This design was run with a modified .lib file in place of the original IHP SG13G2 PDK's. Gate delays, capacitances and power were changed (see the excerpt below), so these are not the results of the original IHP SG13G2. The PDK's .lef, .gds and wire RC files are unchanged.

==> config.mk <==
export PLATFORM = ihp-sg13g2
export DESIGN_NAME = ex_oitf
export DESIGN_NICKNAME = d
export VERILOG_FILES = /design/src/rtl/ex_oitf.sv
export SDC_FILE = /design/constraint.sdc
export NUM_CORES = 1
export LEC_CHECK = 0
export BUFFER_PORTS_ARGS = -buffer_cell sg13g2_buf_2
export CAP_MARGIN = 15
export CORE_MARGIN = 20
export CORE_UTILIZATION = 55
export DETAILED_ROUTE_END_ITERATION = 8
export LIB_FILES = /design/modified/sg13g2_stdcell_typ_1p20V_25C.lib
export PLACE_DENSITY = 0.91
export SLEW_MARGIN = 20
export SYNTH_ARGS = -nofsm -noshare
export SYNTH_HDL_FRONTEND = slang
export SYNTH_SLANG_ARGS = --single-unit
==> constraint.sdc <==
create_clock -name clk -period 1.95 [get_ports clk]
set_input_delay 0.39 -clock clk [delete_from_list [all_inputs] [get_ports clk]]
set_output_delay 0.39 -clock clk [all_outputs]
set_load 0.02 [all_outputs]
==> src/rtl/ex_oitf.sv <==
// Outstanding Instruction Track FIFO for the long-pipe (LSU) path.
// Dispatch allocates entries in order and receives each entry's itag.
// The writeback arbiter retires entries in order from the head.
// Combinational match flags report RAW/WAW collisions with outstanding integer writes.
module ex_oitf #(
  parameter int DEPTH   = 2,
  parameter int ITAG_W  = 1,
  parameter int RFIDX_W = 5,
  parameter int PC_W    = 32
) (
  input  logic               clk,
  input  logic               rst,

  input  logic               dis_ena,
  output logic               dis_ready,
  output logic [ITAG_W-1:0]  dis_ptr,
  input  logic [RFIDX_W-1:0] dis_rdidx,
  input  logic               dis_rdwen,
  input  logic               dis_rdfpu,
  input  logic [PC_W-1:0]    dis_pc,

  input  logic               disp_rs1en,
  input  logic               disp_rs2en,
  input  logic               disp_rdwen,
  input  logic [RFIDX_W-1:0] disp_rs1idx,
  input  logic [RFIDX_W-1:0] disp_rs2idx,
  input  logic [RFIDX_W-1:0] disp_rdidx,
  output logic               oitfrd_match_disprs1,
  output logic               oitfrd_match_disprs2,
  output logic               oitfrd_match_disprd,

  input  logic               ret_ena,
  output logic [ITAG_W-1:0]  oitf_ret_ptr,
  output logic [RFIDX_W-1:0] oitf_ret_rdidx,
  output logic               oitf_ret_rdwen,
  output logic               oitf_ret_rdfpu,
  output logic [PC_W-1:0]    oitf_ret_pc,

  output logic               oitf_empty,
  output logic               oitf_full
);

  localparam logic [ITAG_W-1:0] LAST_IDX = ITAG_W'(DEPTH - 1);

  logic [ITAG_W-1:0]  r_alc_ptr;
  logic [ITAG_W-1:0]  r_ret_ptr;
  logic               r_alc_flg;
  logic               r_ret_flg;

  logic [DEPTH-1:0]   r_vld;
  logic [RFIDX_W-1:0] r_rdidx [DEPTH];
  logic               r_rdwen [DEPTH];
  logic               r_rdfpu [DEPTH];
  logic [PC_W-1:0]    r_pc    [DEPTH];

  logic w_ptr_eq;
  logic w_empty;
  logic w_full;
  logic w_alc_vld;
  logic w_ret_vld;
  logic w_hit_rs1;
  logic w_hit_rs2;
  logic w_hit_rd;

  // The wrap flags tell full from empty when both pointers coincide.
  assign w_ptr_eq  = (r_alc_ptr == r_ret_ptr);
  assign w_empty   = w_ptr_eq & (r_alc_flg == r_ret_flg);
  assign w_full    = w_ptr_eq & (r_alc_flg != r_ret_flg);
  // Neither side bypasses the other: a full FIFO refuses allocation even while retiring.
  assign w_alc_vld = dis_ena & ~w_full;
  assign w_ret_vld = ret_ena & ~w_empty;

  assign oitf_empty = w_empty;
  assign oitf_full  = w_full;
  assign dis_ready  = ~w_full;
  assign dis_ptr    = r_alc_ptr;

  assign oitf_ret_ptr   = r_ret_ptr;
  assign oitf_ret_rdidx = r_rdidx[r_ret_ptr];
  assign oitf_ret_rdwen = r_rdwen[r_ret_ptr];
  assign oitf_ret_rdfpu = r_rdfpu[r_ret_ptr];
  assign oitf_ret_pc    = r_pc[r_ret_ptr];

  // Advance the allocate and retire pointers, toggling the wrap flag on each wrap.
  always_ff @(posedge clk) begin
    if (rst) begin
      r_alc_ptr <= '0;
      r_ret_ptr <= '0;
      r_alc_flg <= 1'b0;
      r_ret_flg <= 1'b0;
    end else begin
      if (w_alc_vld) begin
        if (r_alc_ptr == LAST_IDX) begin
          r_alc_ptr <= '0;
          r_alc_flg <= ~r_alc_flg;
        end else begin
          r_alc_ptr <= r_alc_ptr + 1'b1;
        end
      end
      if (w_ret_vld) begin
        if (r_ret_ptr == LAST_IDX) begin
          r_ret_ptr <= '0;
          r_ret_flg <= ~r_ret_flg;
        end else begin
          r_ret_ptr <= r_ret_ptr + 1'b1;
        end
      end
    end
  end

  // Record the payload on allocate; a retire only clears the valid bit.
  always_ff @(posedge clk) begin
    if (rst) begin
      r_vld <= '0;
      for (int unsigned i = 0; i < DEPTH; i++) begin
        r_rdidx[i] <= '0;
        r_rdwen[i] <= 1'b0;
        r_rdfpu[i] <= 1'b0;
        r_pc[i]    <= '0;
      end
    end else begin
      if (w_ret_vld) begin
        r_vld[r_ret_ptr] <= 1'b0;
      end
      if (w_alc_vld) begin
        r_vld[r_alc_ptr]   <= 1'b1;
        r_rdidx[r_alc_ptr] <= dis_rdidx;
        r_rdwen[r_alc_ptr] <= dis_rdwen;
        r_rdfpu[r_alc_ptr] <= dis_rdfpu;
        r_pc[r_alc_ptr]    <= dis_pc;
      end
    end
  end

  // Compare dispatch register indices against every outstanding integer-rd write.
  always_comb begin
    w_hit_rs1 = 1'b0;
    w_hit_rs2 = 1'b0;
    w_hit_rd  = 1'b0;
    for (int unsigned i = 0; i < DEPTH; i++) begin
      if (r_vld[i] && r_rdwen[i] && !r_rdfpu[i]) begin
        if (r_rdidx[i] == disp_rs1idx) w_hit_rs1 = 1'b1;
        if (r_rdidx[i] == disp_rs2idx) w_hit_rs2 = 1'b1;
        if (r_rdidx[i] == disp_rdidx)  w_hit_rd  = 1'b1;
      end
    end
  end

  assign oitfrd_match_disprs1 = disp_rs1en & w_hit_rs1;
  assign oitfrd_match_disprs2 = disp_rs2en & w_hit_rs2;
  assign oitfrd_match_disprd  = disp_rdwen & w_hit_rd;

endmodule

==> ihp-sg13g2_excerpts/config.mk <==
# Some lines of ihp-sg13g2/config.mk
# The design's config.mk overrides what is set with ?=.
export DONT_USE_CELLS += \
sg13g2_lgcp_1 \
sg13g2_sighold \
sg13g2_slgcp_1 \
sg13g2_dfrbp_2
export CORE_MARGIN ?= 17.5
export PLACE_DENSITY ?= 0.65
export MIN_ROUTING_LAYER    ?= Metal2
export MAX_ROUTING_LAYER    ?= Metal5
==> ihp-sg13g2_excerpts/tech.lef <==
# Some lines of ihp-sg13g2/lef/sg13g2_tech.lef
LAYER Metal1
  TYPE ROUTING ;
  DIRECTION HORIZONTAL ;
  PITCH 0.42 ;
  WIDTH 0.16 ;
END Metal1
LAYER Metal2
  TYPE ROUTING ;
  DIRECTION VERTICAL ;
  PITCH 0.48 ;
  WIDTH 0.20 ;
END Metal2
LAYER Metal3
  TYPE ROUTING ;
  DIRECTION HORIZONTAL ;
  PITCH 0.42 ;
  WIDTH 0.20 ;
END Metal3
LAYER Metal4
  TYPE ROUTING ;
  DIRECTION VERTICAL ;
  PITCH 0.48 ;
  WIDTH 0.20 ;
END Metal4
LAYER Metal5
  TYPE ROUTING ;
  DIRECTION HORIZONTAL ;
  PITCH 0.42 ;
  WIDTH 0.20 ;
END Metal5
# Some lines of ihp-sg13g2/lef/sg13g2_stdcell.lef
SITE CoreSite
  CLASS CORE ;
  SIZE 0.48 BY 3.78 ;
END CoreSite
==> ihp-sg13g2_excerpts/setRC.tcl <==
# Some lines of ihp-sg13g2/setRC.tcl
# Resistance in kohm and capacitance in pF, per um of wire. Final timing uses extracted values instead.
set_layer_rc -layer Metal2 -resistance 2.53519E-03 -capacitance 1.69121E-04
set_layer_rc -layer Metal3 -resistance 1.54329E-03 -capacitance 1.82832E-04
set_layer_rc -layer Metal4 -resistance 6.31424E-04 -capacitance 1.66454E-04
set_layer_rc -layer Metal5 -resistance 6.84051E-04 -capacitance 8.57431E-05
set_wire_rc -signal -resistance 2.07259E-03 -capacitance 1.73072E-04
set_wire_rc -clock -resistance 2.48603E-03 -capacitance 1.44812E-04
==> ihp-sg13g2_excerpts/modified/cells.lib <==
/* modified .lib: these are not the original PDK's values */
/* An excerpt, not the whole library; the values are the modified ones that the flow read. Cells:
   for some kinds of gate, the type with the most total area after synthesis of run 1. Some cells of
   the worst setup path after layout of run 1 are included. Some of that path's arcs have their
   delay table, with only the index points near the path's slews and loads. Further tables are
   examples, with their first few index points only. Other cells, attributes and tables are omitted.
   */
/* /design/modified/sg13g2_stdcell_typ_1p20V_25C.lib (modified) */
library (sg13g2_stdcell_typ_1p20V_25C) {
  delay_model : table_lookup;
  capacitive_load_unit (1,pf);
  leakage_power_unit : "1pW";
  time_unit : "1ns";
  voltage_unit : "1V";
  nom_voltage : 1.2;
  power_lut_template (POWER_7x7ds1) {
    variable_1 : input_transition_time;
    variable_2 : total_output_net_capacitance;
  }
  lu_table_template (TIMING_DELAY_7x7ds1) {
    variable_1 : input_net_transition;
    variable_2 : total_output_net_capacitance;
  }
  power_lut_template (passive_POWER_7x1ds1) {
    variable_1 : input_transition_time;
  }
  cell (sg13g2_a21oi_1) {
    area : 9.072;
    cell_leakage_power : 172.86;
    pin (Y) {
      direction : "output";
      function : "!((A1*A2)+B1)";
      max_capacitance : 0.3;
      timing () {
        related_pin : "A1";
        timing_sense : negative_unate;
        timing_type : combinational;
        cell_rise (TIMING_DELAY_7x7ds1) {
          index_1 ("0.0186, 0.0966");
          index_2 ("0.001, 0.0234");
          values ( \
            "0.0520703, 0.19836", \
            "0.0806391, 0.23439" \
          );
        }
      }
      internal_power () {
        related_pin : "B1";
        rise_power (POWER_7x7ds1) {
          index_1 ("0.0186, 0.0966, 0.174");
          index_2 ("0.001, 0.0234, 0.039");
          values ( \
            "0.00163154, 0.00195706, 0.00192703", \
            "0.00158829, 0.00177601, 0.00181095", \
            "0.00170033, 0.00172032, 0.0017636" \
          );
        }
      }
    }
    pin (A1) {
      direction : "input";
      capacitance : 0.00316462;
    }
    pin (A2) {
      direction : "input";
      capacitance : 0.00320196;
    }
    pin (B1) {
      direction : "input";
      capacitance : 0.0030222;
    }
  }
  cell (sg13g2_buf_2) {
    area : 9.072;
    pin (X) {
      direction : "output";
      function : "A";
      max_capacitance : 0.6;
      timing () {
        related_pin : "A";
        timing_sense : positive_unate;
        timing_type : combinational;
        cell_rise (TIMING_DELAY_7x7ds1) {
          index_1 ("0.0186, 0.0966");
          index_2 ("0.001, 0.0468");
          values ( \
            "0.0684033, 0.153966", \
            "0.11408, 0.200962" \
          );
        }
      }
    }
    pin (A) {
      direction : "input";
      capacitance : 0.00199064;
    }
  }
  cell (sg13g2_buf_8) {
    area : 23.5872;
    cell_leakage_power : 1052.89;
    pin (X) {
      direction : "output";
      function : "A";
      max_capacitance : 2.4;
    }
    pin (A) {
      direction : "input";
      capacitance : 0.00650999;
    }
  }
  cell (sg13g2_dfrbpq_1) {
    area : 48.9888;
    cell_leakage_power : 821.931;
    pin (Q) {
      direction : "output";
      function : "IQ";
      max_capacitance : 0.3;
      timing () {
        related_pin : "CLK";
        timing_sense : non_unate;
        timing_type : rising_edge;
        cell_rise (TIMING_DELAY_7x7ds1) {
          index_1 ("0.0186, 0.0966");
          index_2 ("0.001, 0.0234");
          values ( \
            "0.218837, 0.310178", \
            "0.271436, 0.363583" \
          );
        }
      }
    }
    pin (CLK) {
      direction : "input";
      capacitance : 0.0026312;
      internal_power () {
        rise_power (passive_POWER_7x1ds1) {
          index_1 ("0.0186, 0.0966");
          values ( \
            "0.00938978, 0.00906142" \
          );
        }
      }
    }
    pin (D) {
      direction : "input";
      capacitance : 0.00134864;
    }
    pin (RESET_B) {
      direction : "input";
      capacitance : 0.00483233;
    }
    ff (IQ,IQN) {
      clear : "RESET_B'";
      clocked_on : "CLK";
      next_state : "D";
    }
  }
  cell (sg13g2_inv_1) {
    area : 5.4432;
    cell_leakage_power : 80.0141;
    pin (Y) {
      direction : "output";
      function : "!(A)";
      max_capacitance : 0.3;
      timing () {
        related_pin : "A";
        timing_sense : negative_unate;
        timing_type : combinational;
        cell_rise (TIMING_DELAY_7x7ds1) {
          index_1 ("0.0186, 0.0966");
          index_2 ("0.001, 0.0234");
          values ( \
            "0.0287906, 0.118856", \
            "0.0557668, 0.178331" \
          );
        }
      }
    }
    pin (A) {
      direction : "input";
      capacitance : 0.00263805;
    }
  }
  cell (sg13g2_mux2_1) {
    area : 18.144;
    cell_leakage_power : 625.701;
    pin (X) {
      direction : "output";
      function : "(!S*A0)+(S*A1)";
      max_capacitance : 0.3;
      timing () {
        related_pin : "A0";
        timing_sense : positive_unate;
        timing_type : combinational;
        cell_rise (TIMING_DELAY_7x7ds1) {
          index_1 ("0.0186, 0.0966");
          index_2 ("0.001, 0.0234, 0.039");
          values ( \
            "0.145416, 0.275401, 0.357105", \
            "0.210783, 0.34138, 0.423261" \
          );
        }
      }
    }
    pin (A0) {
      direction : "input";
      capacitance : 0.00214102;
    }
    pin (A1) {
      direction : "input";
      capacitance : 0.00222115;
    }
    pin (S) {
      direction : "input";
      capacitance : 0.00388874;
    }
  }
  cell (sg13g2_nand2_1) {
    area : 7.2576;
    cell_leakage_power : 116.994;
    pin (Y) {
      direction : "output";
      function : "!(A*B)";
      max_capacitance : 0.3;
      timing () {
        related_pin : "B";
        timing_sense : negative_unate;
        timing_type : combinational;
        cell_rise (TIMING_DELAY_7x7ds1) {
          index_1 ("0.0186, 0.0966, 0.174");
          index_2 ("0.001, 0.0234");
          values ( \
            "0.0325693, 0.110992", \
            "0.064251, 0.164172", \
            "0.0811036, 0.206763" \
          );
        }
      }
      internal_power () {
        related_pin : "B";
        rise_power (POWER_7x7ds1) {
          index_1 ("0.0186, 0.0966, 0.174");
          index_2 ("0.001, 0.0234");
          values ( \
            "0.00109335, 0.00117604", \
            "0.00100784, 0.00109974", \
            "0.00107305, 0.00106518" \
          );
        }
      }
    }
    pin (A) {
      direction : "input";
      capacitance : 0.00300137;
    }
    pin (B) {
      direction : "input";
      capacitance : 0.00309724;
    }
  }
  cell (sg13g2_nor4_1) {
    area : 10.8864;
    cell_leakage_power : 162.612;
    pin (Y) {
      direction : "output";
      function : "!(A+B+C+D)";
      max_capacitance : 0.3;
    }
    pin (A) {
      direction : "input";
      capacitance : 0.00292701;
    }
    pin (B) {
      direction : "input";
      capacitance : 0.00294294;
    }
    pin (C) {
      direction : "input";
      capacitance : 0.00291288;
    }
    pin (D) {
      direction : "input";
      capacitance : 0.00277594;
    }
  }
  cell (sg13g2_nor4_2) {
    area : 21.7728;
    pin (Y) {
      direction : "output";
      function : "!(A+B+C+D)";
      max_capacitance : 0.6;
      timing () {
        related_pin : "A";
        timing_sense : negative_unate;
        timing_type : combinational;
        cell_rise (TIMING_DELAY_7x7ds1) {
          index_1 ("0.0186, 0.0966");
          index_2 ("0.001, 0.0468");
          values ( \
            "0.128997, 0.447892", \
            "0.158526, 0.478059" \
          );
        }
      }
    }
    pin (A) {
      direction : "input";
      capacitance : 0.0056437;
    }
    pin (B) {
      direction : "input";
      capacitance : 0.00560282;
    }
    pin (C) {
      direction : "input";
      capacitance : 0.00555862;
    }
    pin (D) {
      direction : "input";
      capacitance : 0.00542329;
    }
  }
  cell (sg13g2_o21ai_1) {
    area : 9.072;
    cell_leakage_power : 324.198;
    pin (Y) {
      direction : "output";
      function : "!((A1+A2)*B1)";
      max_capacitance : 0.3;
      timing () {
        related_pin : "A1";
        timing_sense : negative_unate;
        timing_type : combinational;
        cell_rise (TIMING_DELAY_7x7ds1) {
          index_1 ("0.0186, 0.0966, 0.174");
          index_2 ("0.001, 0.0234");
          values ( \
            "0.104941, 0.351094", \
            "0.149697, 0.40197", \
            "0.178798, 0.445511" \
          );
        }
      }
    }
    pin (A1) {
      direction : "input";
      capacitance : 0.00354013;
    }
    pin (A2) {
      direction : "input";
      capacitance : 0.00350763;
    }
    pin (B1) {
      direction : "input";
      capacitance : 0.00337011;
    }
  }
  cell (sg13g2_or3_2) {
    area : 14.5152;
    cell_leakage_power : 391.885;
    pin (X) {
      direction : "output";
      function : "(A+B+C)";
      max_capacitance : 0.6;
      timing () {
        related_pin : "A";
        timing_sense : positive_unate;
        timing_type : combinational;
        cell_rise (TIMING_DELAY_7x7ds1) {
          index_1 ("0.0186, 0.0966");
          index_2 ("0.001, 0.0468, 0.078");
          values ( \
            "0.113192, 0.225152, 0.291921", \
            "0.179732, 0.292766, 0.359342" \
          );
        }
      }
    }
    pin (A) {
      direction : "input";
      capacitance : 0.00201684;
    }
    pin (B) {
      direction : "input";
      capacitance : 0.0019668;
    }
    pin (C) {
      direction : "input";
      capacitance : 0.00186943;
    }
  }
  cell (sg13g2_tiehi) {
    area : 7.2576;
    cell_leakage_power : 101.035;
    pin (L_HI) {
      direction : "output";
      function : "1";
    }
  }
  cell (sg13g2_xor2_1) {
    area : 14.5152;
    cell_leakage_power : 404.749;
    pin (X) {
      direction : "output";
      function : "(A^B)";
      max_capacitance : 0.3;
      timing () {
        related_pin : "A";
        timing_sense : non_unate;
        timing_type : combinational;
        cell_rise (TIMING_DELAY_7x7ds1) {
          index_1 ("0.0186, 0.0966");
          index_2 ("0.001, 0.0234");
          values ( \
            "0.0640116, 0.207827", \
            "0.0952002, 0.243906" \
          );
        }
      }
    }
    pin (A) {
      direction : "input";
      capacitance : 0.00540055;
    }
    pin (B) {
      direction : "input";
      capacitance : 0.00482747;
    }
  }
}
(results with the modified .lib)
=== Cells and area after synthesis of run 1, for the excerpt's cell types ===
{| class="wikitable"
|+ Instances and area
! cell type !! count !! total area (sq um)
|-
| dfrbpq_1 || 85 || 4164.0
|-
| nand2_1 || 161 || 1168.5
|-
| a21oi_1 || 85 || 771.1
|-
| mux2_1 || 39 || 707.6
|-
| xor2_1 || 20 || 290.3
|-
| buf_8 || 12 || 283.0
|-
| buf_2 || 18 || 163.3
|-
| nor4_1 || 6 || 65.3
|-
| o21ai_1 || 3 || 27.2
|-
| or3_2 || 1 || 14.5
|-
| inv_1 || 2 || 10.9
|-
| tiehi || 1 || 7.3
|-
| other types (12) || 51 || 562.5
|-
| all cells || 484 || 8235.6
|}

=== Cell delays on the worst setup path of the routed design of run 1 ===
Loads are pin plus wire capacitance. Wire resistance can move a delay away from a plain table lookup.

* Path kind: register to output
* Launch clock arrival: 0.3699 ns

{| class="wikitable"
|+ Arcs
! cell type !! pins !! edges !! input wire delay (ns) !! slew at the input (ns) !! load capacitance (pF) !! arc delay (ns)
|-
| dfrbpq_1 || CLK to Q || rise to rise || 0.0000 || 0.0428 || 0.0146 || 0.2907
|-
| nand3b_1 || C to Y || rise to fall || 0.0001 || 0.0947 || 0.0034 || 0.1229
|-
| buf_2 || A to X || fall to fall || 0.0000 || 0.0728 || 0.0246 || 0.1440
|-
| nor4_2 || A to Y || fall to rise || 0.0006 || 0.0615 || 0.0071 || 0.1878
|-
| nand4_1 || A to Y || rise to fall || 0.0001 || 0.1459 || 0.0064 || 0.1753
|-
| nand2_1 || B to Y || fall to rise || 0.0001 || 0.1479 || 0.0039 || 0.0904
|-
| buf_2 || A to X || rise to rise || 0.0000 || 0.0650 || 0.0243 || 0.1392
|}

* Arrival time: 1.5214 ns
* Data required time: 1.5600 ns
* Setup slack: 0.0386 ns

(results with the modified .lib)
==> results of run 1 <==
## how the worst max path moves through the flow
stage | slack, ns | to | cells after the start
global placement | 0.39 | r_pc[0][18] | 7
floorplan | 0.44 | dis_ready | 3
CTS | 0.005 | oitfrd_match_disprs2 | 6
detailed placement | 0.31 | r_pc[1][29] | 6
finish | 0.04 | oitfrd_match_disprd | 6
global route | -0.06 | oitfrd_match_disprd | 6
## timing repair
action,4_1_cts,5_1_grt
cloned,0,0
resized for setup,4,12
pin swaps,2,11
setup endpoints to repair,17,19
setup buffers,3,0
## synthesized netlist by cell type, drive strengths merged (2+ instances only)
cell type	number	area [sq um]
dfrbpq	85	4164
inv	2	10.89
o21ai	3	27.22
xor2	20	290.3
nand4	7	76.20
xnor2	13	188.7
nor3	2	18.14
nor2b	2	18.14
nand2	161	1168
a21o	2	25.40
mux2	40	727.6
nor2	4	29.03
buf	45	569.7
nor4	6	65.32
nand3b	2	25.40
a21oi	87	800.2
## worst register-to-register path, stage delays in order (launching register included)
cell,delay (ns)
dfrbpq_1,0.32
xor2_1,0.16
buf_1,0.20
a21o_1,0.29
buf_1,0.28
nand2_1,0.15
a21oi_1,0.11
## logic make-up after synthesis
kind of cell,synth area share (%)
and+or+nand+nor,17.29
AOI/OAI and AO/OA,10.35
DFF,50.56
buffers and inverters,7.050
muxes,8.835
xor gates and xnor gates,5.816
other,0.08813
## power breakdown
group	total, mW	switching [mW]	internal [mW]
Clock	0.926	0.426	0.499
Sequential	2.23	0.0683	2.16
Combinational	0.736	0.475	0.260
Total	3.90	0.970	2.92
## layout make-up
class	instances	area, sq um	share of cell area, %
clock buffers	28	551.6	5.360
inverters	2	10.89	0.1058
multi-input cells	351	3549	34.49
flip-flops and latches	85	4175	40.57
tie cells	85	616.9	5.994
repair buffers	160	1388	13.49
## through the flow
| stage | util (%) | setup slack (ns) | power [mW] |
|---|---|---|---|
| CTS | 71.48 | 0.005316 | 3.904 |
| finish | 72.03 | 0.03855 | 3.895 |
| detailed placement | 67.30 | 0.3118 | 2.974 |
| floorplan | - | 0.4441 | 2.752 |
| global placement | 67.30 | 0.3919 | 2.945 |
| global route | 72.03 | -0.05626 | 4.068 |
## layer usage
metal	track usage [%]	vias up	wire, um	part of all wire, %
Metal2	24.20	1734	9825	56
Metal1	-	2021	-	-
Metal5	0	-	0	0
Metal3	12.89	89	7229	41
Metal4	0	0	494	2.8
## state kept, by name, summed over array words and instances, names as in the netlist, named ones only
signal	count
r_pc	64
r_rdidx	10
r_rdfpu	2
r_rdwen	2
r_vld	2
dis_ptr	1
oitf_ret_ptr	1
r_alc_flg	1
r_ret_flg	1
==> impl_metrics.sql, run 1 <==
INSERT INTO impl_metrics (metric_group, metric, value, unit) VALUES
('status', 'run_status', 'finished, violations left', ''),
('status', 'violations', 'fanout limit', ''),
('setup_path', 'crit_required', '1.56', 'ns'),
('setup_path', 'timing.reg2reg.worst_path_depth', '6', ''),
('placed_design', 'io_buffers', '107', ''),
('run', 'drv.max_cap_violation_count', '0', ''),
('global_routing', 'grt_max_degree', '17', ''),
('sta', 'worstMarginPinSlew', '0.2496', 'ns'),
('sta', 'slew_headroom', '90.05', '%'),
('route', 'postRouteWirelength', '17550', 'um'),
('sta', 'layout_min_cycle_time', '1.911', 'ns'),
('sta', 'clock-skew-final', '0.004381', 'ns'),
('setup_path', 'worst_setup_path_start_kind', 'register', ''),
('finish', 'antenna-diode-count', '0', ''),
('sta', 'final_hold_viol_count', '0', ''),
('finish', 'post-route-cell-area', '0.01029', 'sq mm'),
('placed_design', 'placement.cell_area', '0.009615', 'sq mm'),
('hold_path', 'timing.hold.worst_path_depth', '3', ''),
('sta', 'fmax', '0.5232', 'GHz'),
('finish', 'layout.cells.most_common', 'nand2_1', ''),
('logic_synthesis', 'synth_top_flop_cell', 'dfrbpq_1', ''),
('sta', 'post-route-period-util', '98.02', '%'),
('sta', 'final_setup_vio_count', '0', ''),
('clock_network', 'cts_tree', 'done', ''),
('sta', 'drv_fanout', '1', ''),
('global_routing', 'grt.total_usage', '8.927', '%'),
('floorplan', 'io_pins', '108', ''),
('placed_design', 'finalWeightedCongestion', '0.5670', ''),
('clock_network', 'clock_latency', '0.37', 'ns'),
('finish', 'final_cell_mix', '161 x nand2_1, 112 x buf_2, 85 x a21oi_1, 85 x tiehi, 79 x dfrbpq_1', ''),
('setup_path', 'worstSetupStartpoint', 'r_vld[1]', ''),
('setup_path', 'timing.critical_path.slowest_stage_cell', 'dfrbpq_1', ''),
('setup_path', 'cpMostUsedCell', 'buf_2', ''),
('clock_network', 'post_cts_hold_buffer_count', '0', ''),
('finish', 'total_of_fill_cells_in_the_finished_design', '654', ''),
('finish', 'flow.area_growth_from_synthesis', '24.96', '%'),
('floorplan', 'die_area', '0.02636', 'sq mm'),
('global_routing', 'grt_antenna_before_repair', '0', ''),
('floorplan', 'n_tap_cell', '0', ''),
('logic_synthesis', 'synth.distinct_cells', '24', ''),
('clock_network', 'clock_slew_at_reported_path_ffs', '0.04', 'ns'),
('clock_network', 'cts_inserted_buffers', '17', ''),
('power', 'power-per-cell-area', '378.5', 'mW/mm^2'),
('hold_path', 'hold_end', 'r_pc[0][20]', ''),
('route', 'drc', '0', ''),
('finish', 'drive_above_1_share', '22.22', '%'),
('logic_synthesis', 'synth_seq_cells', '85', ''),
('setup_path', 'cp_max_fo', '3', ''),
('global_routing', 'via_count_of_the_first_global_routing_pass', '3962', ''),
('global_routing', 'global_route_wire_length_before_repair', '26800', 'um'),
('floorplan', 'placeableCoreArea', '0.01429', 'sq mm'),
('route', 'drt_iter0_drc', '191', ''),
('sta', 'maxSlewViolCount', '0', ''),
('logic_synthesis', 'synthesis.area_per_instance', '17.02', 'sq um'),
('setup_path', 'cpPeakStageDelay', '0.29', 'ns'),
('floorplan', 'start_util', '57.65', '%'),
('setup_path', 'critical_path_arrival', '1.52', 'ns'),
('setup_path', 'cpLargestDelayFamily', 'simple AND/OR/NAND/NOR gates', ''),
('hold_path', 'hp-start', 'dis_pc[20]', ''),
('sta', 'final.setup.tns', '0', 'ns'),
('logic_synthesis', 'yosysSeqAreaShare', '50.56', '%'),
('logic_synthesis', 'syn_inst', '484', ''),
('route', 'avgRoutedWirePerCell', '24.68', 'um'),
('clock_network', 'cts_max_level', '4', ''),
('setup_path', 'r2r_slack', '0.27', 'ns'),
('finish', 'instances_no_fill', '711', ''),
('logic_synthesis', 'ys_warn_count', '1', ''),
('power', 'p_leak', '526.7', 'nW'),
('setup_path', 'r2r-end', 'r_pc[0][29]', ''),
('hold_path', 'hold_path_class', 'primary input to register', ''),
('placed_design', 'numPlacedInstances', '680', '');
Note: power is estimated with default switching activity, not from simulation.
==> inputs of run 2 (changes only) <==
Settings changed: RECOVER_POWER set to 25.
(results with the modified .lib)
==> run 2 against run 1 <==
Compared with the run above: the run still ends with fanout limit unresolved; clock power about the same; register-to-register slack worse by 0.07 ns; total power down 0.16%; largest power group unchanged; highest routed layer unchanged.
==> impl_metrics.sql, run 2 (same netlist as run 1, synthesis figures left out) <==
INSERT INTO impl_metrics (metric_group, metric, value, unit) VALUES
('status', 'run_status', 'finished, violations left', ''),
('status', 'violations', 'fanout limit', ''),
('route', 'avgRoutedWirePerCell', '24.59', 'um'),
('floorplan', 'start_util', '57.65', '%'),
('placed_design', 'placement.cell_area', '0.009615', 'sq mm'),
('sta', 'final_hold_viol_count', '0', ''),
('placed_design', 'pre_cts_slack', '0.3118', 'ns'),
('finish', 'antenna-diode-count', '0', ''),
('setup_path', 'cpLargestDelayFamily', 'simple AND/OR/NAND/NOR gates', ''),
('setup_path', 'worst_setup_path_type', 'register to output port', ''),
('sta', 'final_setup_vio_count', '0', ''),
('clock_network', 'clockRootBuffer', 'buf_4', ''),
('sta', 'post-route-worst-setup-slack', '0.04234', 'ns'),
('sta', 'worstMarginPinSlew', '0.4229', 'ns'),
('route', 'via_count', '3819', ''),
('global_routing', 'grt_antenna_before_repair', '0', ''),
('route', 'drt_iter0_drc', '196', ''),
('power', 'power-per-cell-area', '378.3', 'mW/mm^2'),
('finish', 'layout_top_registers', 'r_pc: 64 flops, r_rdidx: 10 flops', ''),
('floorplan', 'chipHeight', '162.4', 'um'),
('sta', 'rsz0062_at_grt', 'yes', ''),
('sta', 'clock-skew-final', '0.004772', 'ns'),
('clock_network', 'clock_latency', '0.37', 'ns'),
('placed_design', 'numPlacedInstances', '680', ''),
('setup_path', 'timing.critical_path.slowest_stage_cell', 'dfrbpq_1', ''),
('floorplan', 'dieWidth', '162.4', 'um'),
('sta', 'post-route-period-util', '97.83', '%'),
('finish', 'final_cell_mix', '161 x nand2_1, 109 x buf_2, 86 x a21oi_1, 85 x tiehi, 79 x dfrbpq_1', ''),
('route', 'drtPass1Iterations', '4', ''),
('placed_design', 'finalWeightedCongestion', '0.5670', ''),
('clock_network', 'cts_sinks', '85', ''),
('finish', 'number_of_flip_flops_under_the_largest_register_name', '64', ''),
('finish', 'layout.cells.most_common', 'nand2_1', ''),
('hold_path', 'hold_path_class', 'primary input to register', ''),
('clock_network', 'cts_max_level', '4', ''),
('setup_path', 'critical_path_arrival', '1.52', 'ns'),
('setup_path', 'path_cells', 'nand3b_1 -> buf_2 -> nor4_2 -> nand4_1 -> nand2_1 -> buf_2', ''),
('floorplan', 'io_pins', '108', ''),
('placed_design', 'place.detailed.hpwl', '13780', 'um'),
('power', 'p_leak', '526.1', 'nW'),
('route', 'drc', '0', ''),
('finish', 'flow.area_growth_from_synthesis', '24.83', '%'),
('clock_network', 'cts_tree', 'done', ''),
('clock_network', 'clock_slew_at_reported_path_ffs', '0.04', 'ns'),
('finish', 'post-route-cell-area', '0.01028', 'sq mm'),
('placed_design', 'io_buffers', '107', ''),
('global_routing', 'grt.total_usage', '8.927', '%'),
('setup_path', 'worst_setup_path_start_kind', 'register', ''),
('setup_path', 'cpMostUsedCell', 'buf_2', ''),
('global_routing', 'via_count_of_the_first_global_routing_pass', '3962', ''),
('run', 'drv.max_cap_violation_count', '0', ''),
('finish', 'instances_no_fill', '711', ''),
('setup_path', 'crit_required', '1.56', 'ns'),
('sta', 'slew_headroom', '83.13', '%'),
('sta', 'drv_fanout', '1', ''),
('finish', 'total_of_fill_cells_in_the_finished_design', '659', ''),
('route', 'antenna_violating_nets_post_route', '0', ''),
('finish', 'layout.core_utilization', '71.96', '%'),
('sta', 'fmax', '0.5242', 'GHz'),
('finish', 'largest_register', 'r_pc', ''),
('finish', 'drive_above_1_share', '21.66', '%'),
('global_routing', 'global_route_wire_length_before_repair', '26800', 'um'),
('finish', 'nets', '763', ''),
('setup_path', 'cp_max_fo', '3', ''),
('floorplan', 'n_tap_cell', '0', ''),
('floorplan', 'die_area', '0.02636', 'sq mm'),
('route', 'vias_per_cell', '5.371', ''),
('setup_path', 'timing.critical_path.to_type', 'output port', ''),
('clock_network', 'cts_inserted_buffers', '17', ''),
('clock_network', 'clock_tree.buffer_depth', '2', ''),
('setup_path', 'worst-path-buf-inv', '2', ''),
('power', 'max-vdd-ir-drop', '0.009418', 'V'),
('floorplan', 'placeableCoreArea', '0.01429', 'sq mm'),
('setup_path', 'cpPeakStageDelay', '0.29', 'ns'),
('floorplan', 'fp-row-count', '31', ''),
('global_routing', 'grt_max_degree', '17', ''),
('sta', 'final.setup.tns', '0', 'ns'),
('sta', 'maxSlewViolCount', '0', ''),
('sta', 'layout_min_cycle_time', '1.908', 'ns'),
('route', 'postRouteWirelength', '17490', 'um'),
('global_routing', 'globalRoute.totalOverflow', '0', ''),
('clock_network', 'post_cts_hold_buffer_count', '0', '');
run 2: per-stage QoR:
| step | hold WS, ns | total power [mW] |
|---|---|---|
| floorplan | 0.3761 | 2.752 |
| CTS | 0.2222 | 3.904 |
| detailed placement | 0.3936 | 2.974 |
| global placement | 0.3879 | 2.945 |
| global route | 0.2147 | 4.065 |
| finish | 0.2390 | 3.889 |
run 2: cell type report:
class	count	area, sq um	area share [%]
multi-input combinational	351	3544	34.47
sequential	85	4175	40.61
clock buffer	28	551.6	5.365
timing repair buffer	160	1383	13.45
tie	85	616.9	6.001
inverter	2	10.89	0.1059
run 2: layer usage:
metal / part of all wire, % / track usage (%) / wire (um)
Metal2: 56 / 24.20 / 9812
Metal3: 41 / 12.89 / 7144
Metal5: 0 / 0 / 0
Metal4: 3.0 / 0 / 529
run 2: tightest hold or removal path: cells and delay by family:
kind	cells	cell delay, ns
buf+inv	1	0.07
compound gates	1	0.05
simple gates	1	0.04
run 2: worst paths after layout:
path,start,end,slack [ns],cells past startpoint
min,dis_pc[20],r_pc[0][20],0.24,3
max,r_vld[1],oitfrd_match_disprs2,0.04,6
min reg2reg,r_pc[0][20],r_pc[0][20],0.41,2
max reg2reg,dis_ptr,r_pc[1][29],0.20,5
run 2: power by group:
group | total [mW] | switching, mW | internal, mW
Clock | 0.924 | 0.424 | 0.499
Sequential | 2.23 | 0.0681 | 2.16
Combinational | 0.732 | 0.473 | 0.259
run 2: what timing repair did:
| item | in CTS | in global routing |
|---|---|---|
| pin swaps | 2 | 11 |
| gates resized for setup | 4 | 12 |
| hold endpoints to repair | 0 | 0 |
| setup endpoints to repair | 17 | 19 |
| setup buffers | 3 | 0 |
==> inputs of run 3 (changes only) <==
Settings changed: BUFFER_PORTS_ARGS -buffer_cell sg13g2_buf_2 to unset, CORE_UTILIZATION 55 to 60, DONT_BUFFER_PORTS set to 1, PLACE_DENSITY 0.91 to 0.88, RECOVER_POWER 25 to unset, SLEW_MARGIN 20 to 5.
(results with the modified .lib)
==> run 3 against run 2 <==
Compared with the run above: the flow still finishes with violations (fanout limit); register-to-register slack better by 0.05 ns; combinational power down 14%; global-route usage about the same.
==> impl_metrics.sql, run 3 (same netlist as run 1, synthesis figures left out) <==
INSERT INTO impl_metrics (metric_group, metric, value, unit) VALUES
('power', 'clock_power_share', '24.4', '%'),
('power', 'sw_frac_of_total', '24.10', '%'),
('finish', 'number_of_flip_flops_under_the_largest_register_name', '64', ''),
('clock_network', 'cts_max_level', '4', ''),
('route', 'drtPass1Iterations', '4', ''),
('global_routing', 'grt_antenna_before_repair', '0', ''),
('finish', 'nets', '652', ''),
('setup_path', 'worst-path-buf-inv', '0', ''),
('setup_path', 'cpLargestDelayFamily', 'simple AND/OR/NAND/NOR gates', ''),
('sta', 'layout_min_cycle_time', '1.898', 'ns'),
('global_routing', 'grt_max_degree', '86', ''),
('status', 'run_status', 'finished, violations left', ''),
('sta', 'worstMarginPinSlew', '0.2919', 'ns'),
('finish', 'total_of_fill_cells_in_the_finished_design', '600', ''),
('setup_path', 'cpPeakStageDelay', '0.38', 'ns'),
('sta', 'drv_fanout', '1', ''),
('power', 'power-per-cell-area', '407.2', 'mW/mm^2'),
('sta', 'final_setup_vio_count', '0', ''),
('setup_path', 'timing.critical_path.slowest_stage_cell', 'dfrbpq_1', ''),
('power', 'power_frac_seq', '59.1', '%'),
('finish', 'antenna-diode-count', '0', ''),
('finish', 'drive_above_1_share', '11.67', '%'),
('clock_network', 'clock_latency', '0.37', 'ns'),
('setup_path', 'cp_max_fo', '5', ''),
('floorplan', 'die_area', '0.02470', 'sq mm'),
('clock_network', 'clock_slew_at_reported_path_ffs', '0.04', 'ns'),
('status', 'violations', 'fanout limit', ''),
('setup_path', 'path_cells', 'xor2_1 -> nor4_2 -> nand4_1 -> nand2_2', ''),
('placed_design', 'finalWeightedCongestion', '0.5074', ''),
('placed_design', 'place.detailed.hpwl', '12750', 'um'),
('clock_network', 'clock_tree.buffer_depth', '2', ''),
('clock_network', 'post_cts_hold_buffer_count', '0', ''),
('sta', 'final_hold_viol_count', '0', ''),
('setup_path', 'critical_path_arrival', '1.51', 'ns'),
('run', 'drv.max_cap_violation_count', '0', ''),
('finish', 'layout.cells.most_common', 'nand2_1', ''),
('setup_path', 'timing.reg2reg.worst_path_depth', '6', ''),
('global_routing', 'grt.total_usage', '8.977', '%'),
('power', 'p_leak', '510.7', 'nW'),
('setup_path', 'worst_setup_path_start_kind', 'register', ''),
('sta', 'rsz0062_at_grt', 'yes', ''),
('floorplan', 'n_tap_cell', '0', ''),
('route', 'drc', '0', ''),
('setup_path', 'reg2reg_from', 'dis_ptr', ''),
('floorplan', 'placeableCoreArea', '0.01323', 'sq mm'),
('sta', 'clock-skew-final', '0.002778', 'ns'),
('setup_path', 'r2r_slack', '0.25', 'ns'),
('route', 'antenna_violating_nets_post_route', '0', ''),
('setup_path', 'crit_path_end', 'oitfrd_match_disprs1', ''),
('clock_network', 'cts_sinks', '85', ''),
('power', 'switchingPower', '0.9119', 'mW'),
('global_routing', 'globalRoute.totalOverflow', '0', ''),
('sta', 'fmax', '0.5268', 'GHz'),
('hold_path', 'hold_path_class', 'primary input to register', ''),
('floorplan', 'chipHeight', '157.2', 'um'),
('finish', 'flow.area_growth_from_synthesis', '12.84', '%'),
('setup_path', 'r2r-end', 'r_pc[1][20]', ''),
('route', 'drt_iter0_drc', '223', ''),
('finish', 'final_cell_mix', '158 x nand2_1, 85 x a21oi_1, 85 x tiehi, 84 x dfrbpq_1, 35 x buf_1', ''),
('floorplan', 'dieWidth', '157.2', 'um'),
('setup_path', 'worstSetupStartpoint', 'r_rdidx[1][0]', ''),
('route', 'vias_per_cell', '5.770', ''),
('route', 'via_count', '3462', ''),
('sta', 'post-route-period-util', '97.35', '%'),
('clock_network', 'cts_inserted_buffers', '17', ''),
('sta', 'maxSlewViolCount', '0', ''),
('clock_network', 'cts_tree', 'done', ''),
('power', 'power.combinational.fraction', '16.6', '%'),
('floorplan', 'fp-row-count', '30', ''),
('power', 'post-layout-total-power', '3.784', 'mW'),
('placed_design', 'placement.cell_area', '0.008624', 'sq mm'),
('setup_path', 'worst_setup_path_type', 'register to output port', ''),
('setup_path', 'crit_required', '1.56', 'ns'),
('placed_design', 'io_buffers', '0', ''),
('route', 'postRouteWirelength', '16250', 'um'),
('floorplan', 'io_pins', '108', ''),
('finish', 'post-route-cell-area', '0.009293', 'sq mm'),
('global_routing', 'via_count_of_the_first_global_routing_pass', '3461', ''),
('power', 'internal_power', '2.872', 'mW'),
('setup_path', 'worstSetupPathDepth', '4', ''),
('finish', 'largest_register', 'r_pc', ''),
('floorplan', 'start_util', '62.26', '%'),
('finish', 'layout_top_registers', 'r_pc: 64 flops, r_rdidx: 10 flops', ''),
('setup_path', 'timing.critical_path.to_type', 'output port', ''),
('route', 'avgRoutedWirePerCell', '27.09', 'um'),
('sta', 'slew_headroom', '88.36', '%'),
('clock_network', 'clockRootBuffer', 'buf_4', ''),
('global_routing', 'global_route_wire_length_before_repair', '24420', 'um'),
('power', 'max-vdd-ir-drop', '0.01266', 'V');
-- run 3: power groups by stage --
stage | clock network [mW] | logic [mW] | registers (mW)
after detailed placement | 0 | 0.611 | 2.26
after floorplan | 0 | 0.533 | 2.22
final | 0.922 | 0.626 | 2.24
after global routing | 1.01 | 0.691 | 2.25
after global placement | 0 | 0.594 | 2.25
after CTS | 0.938 | 0.621 | 2.23
-- run 3: through the flow --
step           setup slack [ns]  utilization, %   TNS, ns  hold WS, ns  instances
2_1_floorplan            0.4441               -         0       0.3761        568
3_3_place_gp             0.3707           65.20         0       0.3798        569
3_5_place_dp             0.2879           65.20         0       0.3867        569
4_1_cts               0.0003841           69.67         0      0.09698        598
5_1_grt                -0.03791           70.26  -0.06821      0.09177        600
6_report                0.05174           70.26         0      0.08262        600
-- run 3: what timing repair did --
| item | CTS | global route |
|---|---|---|
| setup buffers | 1 | 2 |
| gates resized for setup | 12 | 16 |
| endpoints found under the setup margin | 12 | 34 |
| pin swaps | 1 | 8 |
-- run 3: worst min path at each step --
stage	from	endpoint	cells past startpoint
5_1_grt	rst	r_pc[0][20]	1
6_report	rst	r_pc[0][20]	1
4_1_cts	rst	r_pc[0][24]	1
3_5_place_dp	r_pc[1][25]	r_pc[1][25]	2
2_1_floorplan	r_pc[0][0]	r_pc[0][0]	2
3_3_place_gp	r_pc[0][24]	r_pc[0][24]	2
-- run 3: area by class of cell --
cell class | count | area [sq um] | share of cell area [%]
Timing Repair Buffer | 49 | 381.0 | 4.100
Clock buffer | 28 | 551.6 | 5.935
Inverter | 2 | 10.89 | 0.1171
Tie cell | 85 | 616.9 | 6.638
Sequential cell | 85 | 4166 | 44.83
Multi-Input combinational cell | 351 | 3567 | 38.38
-- run 3: metal layers --
layer   routed length [um]  vias up  global-route usage (%)
Metal1                   -     1803                       -
Metal2                9298     1573                   25.06
Metal5                   0        -                       0
Metal3                6486       86                   12.37
Metal4                 467        0                       0
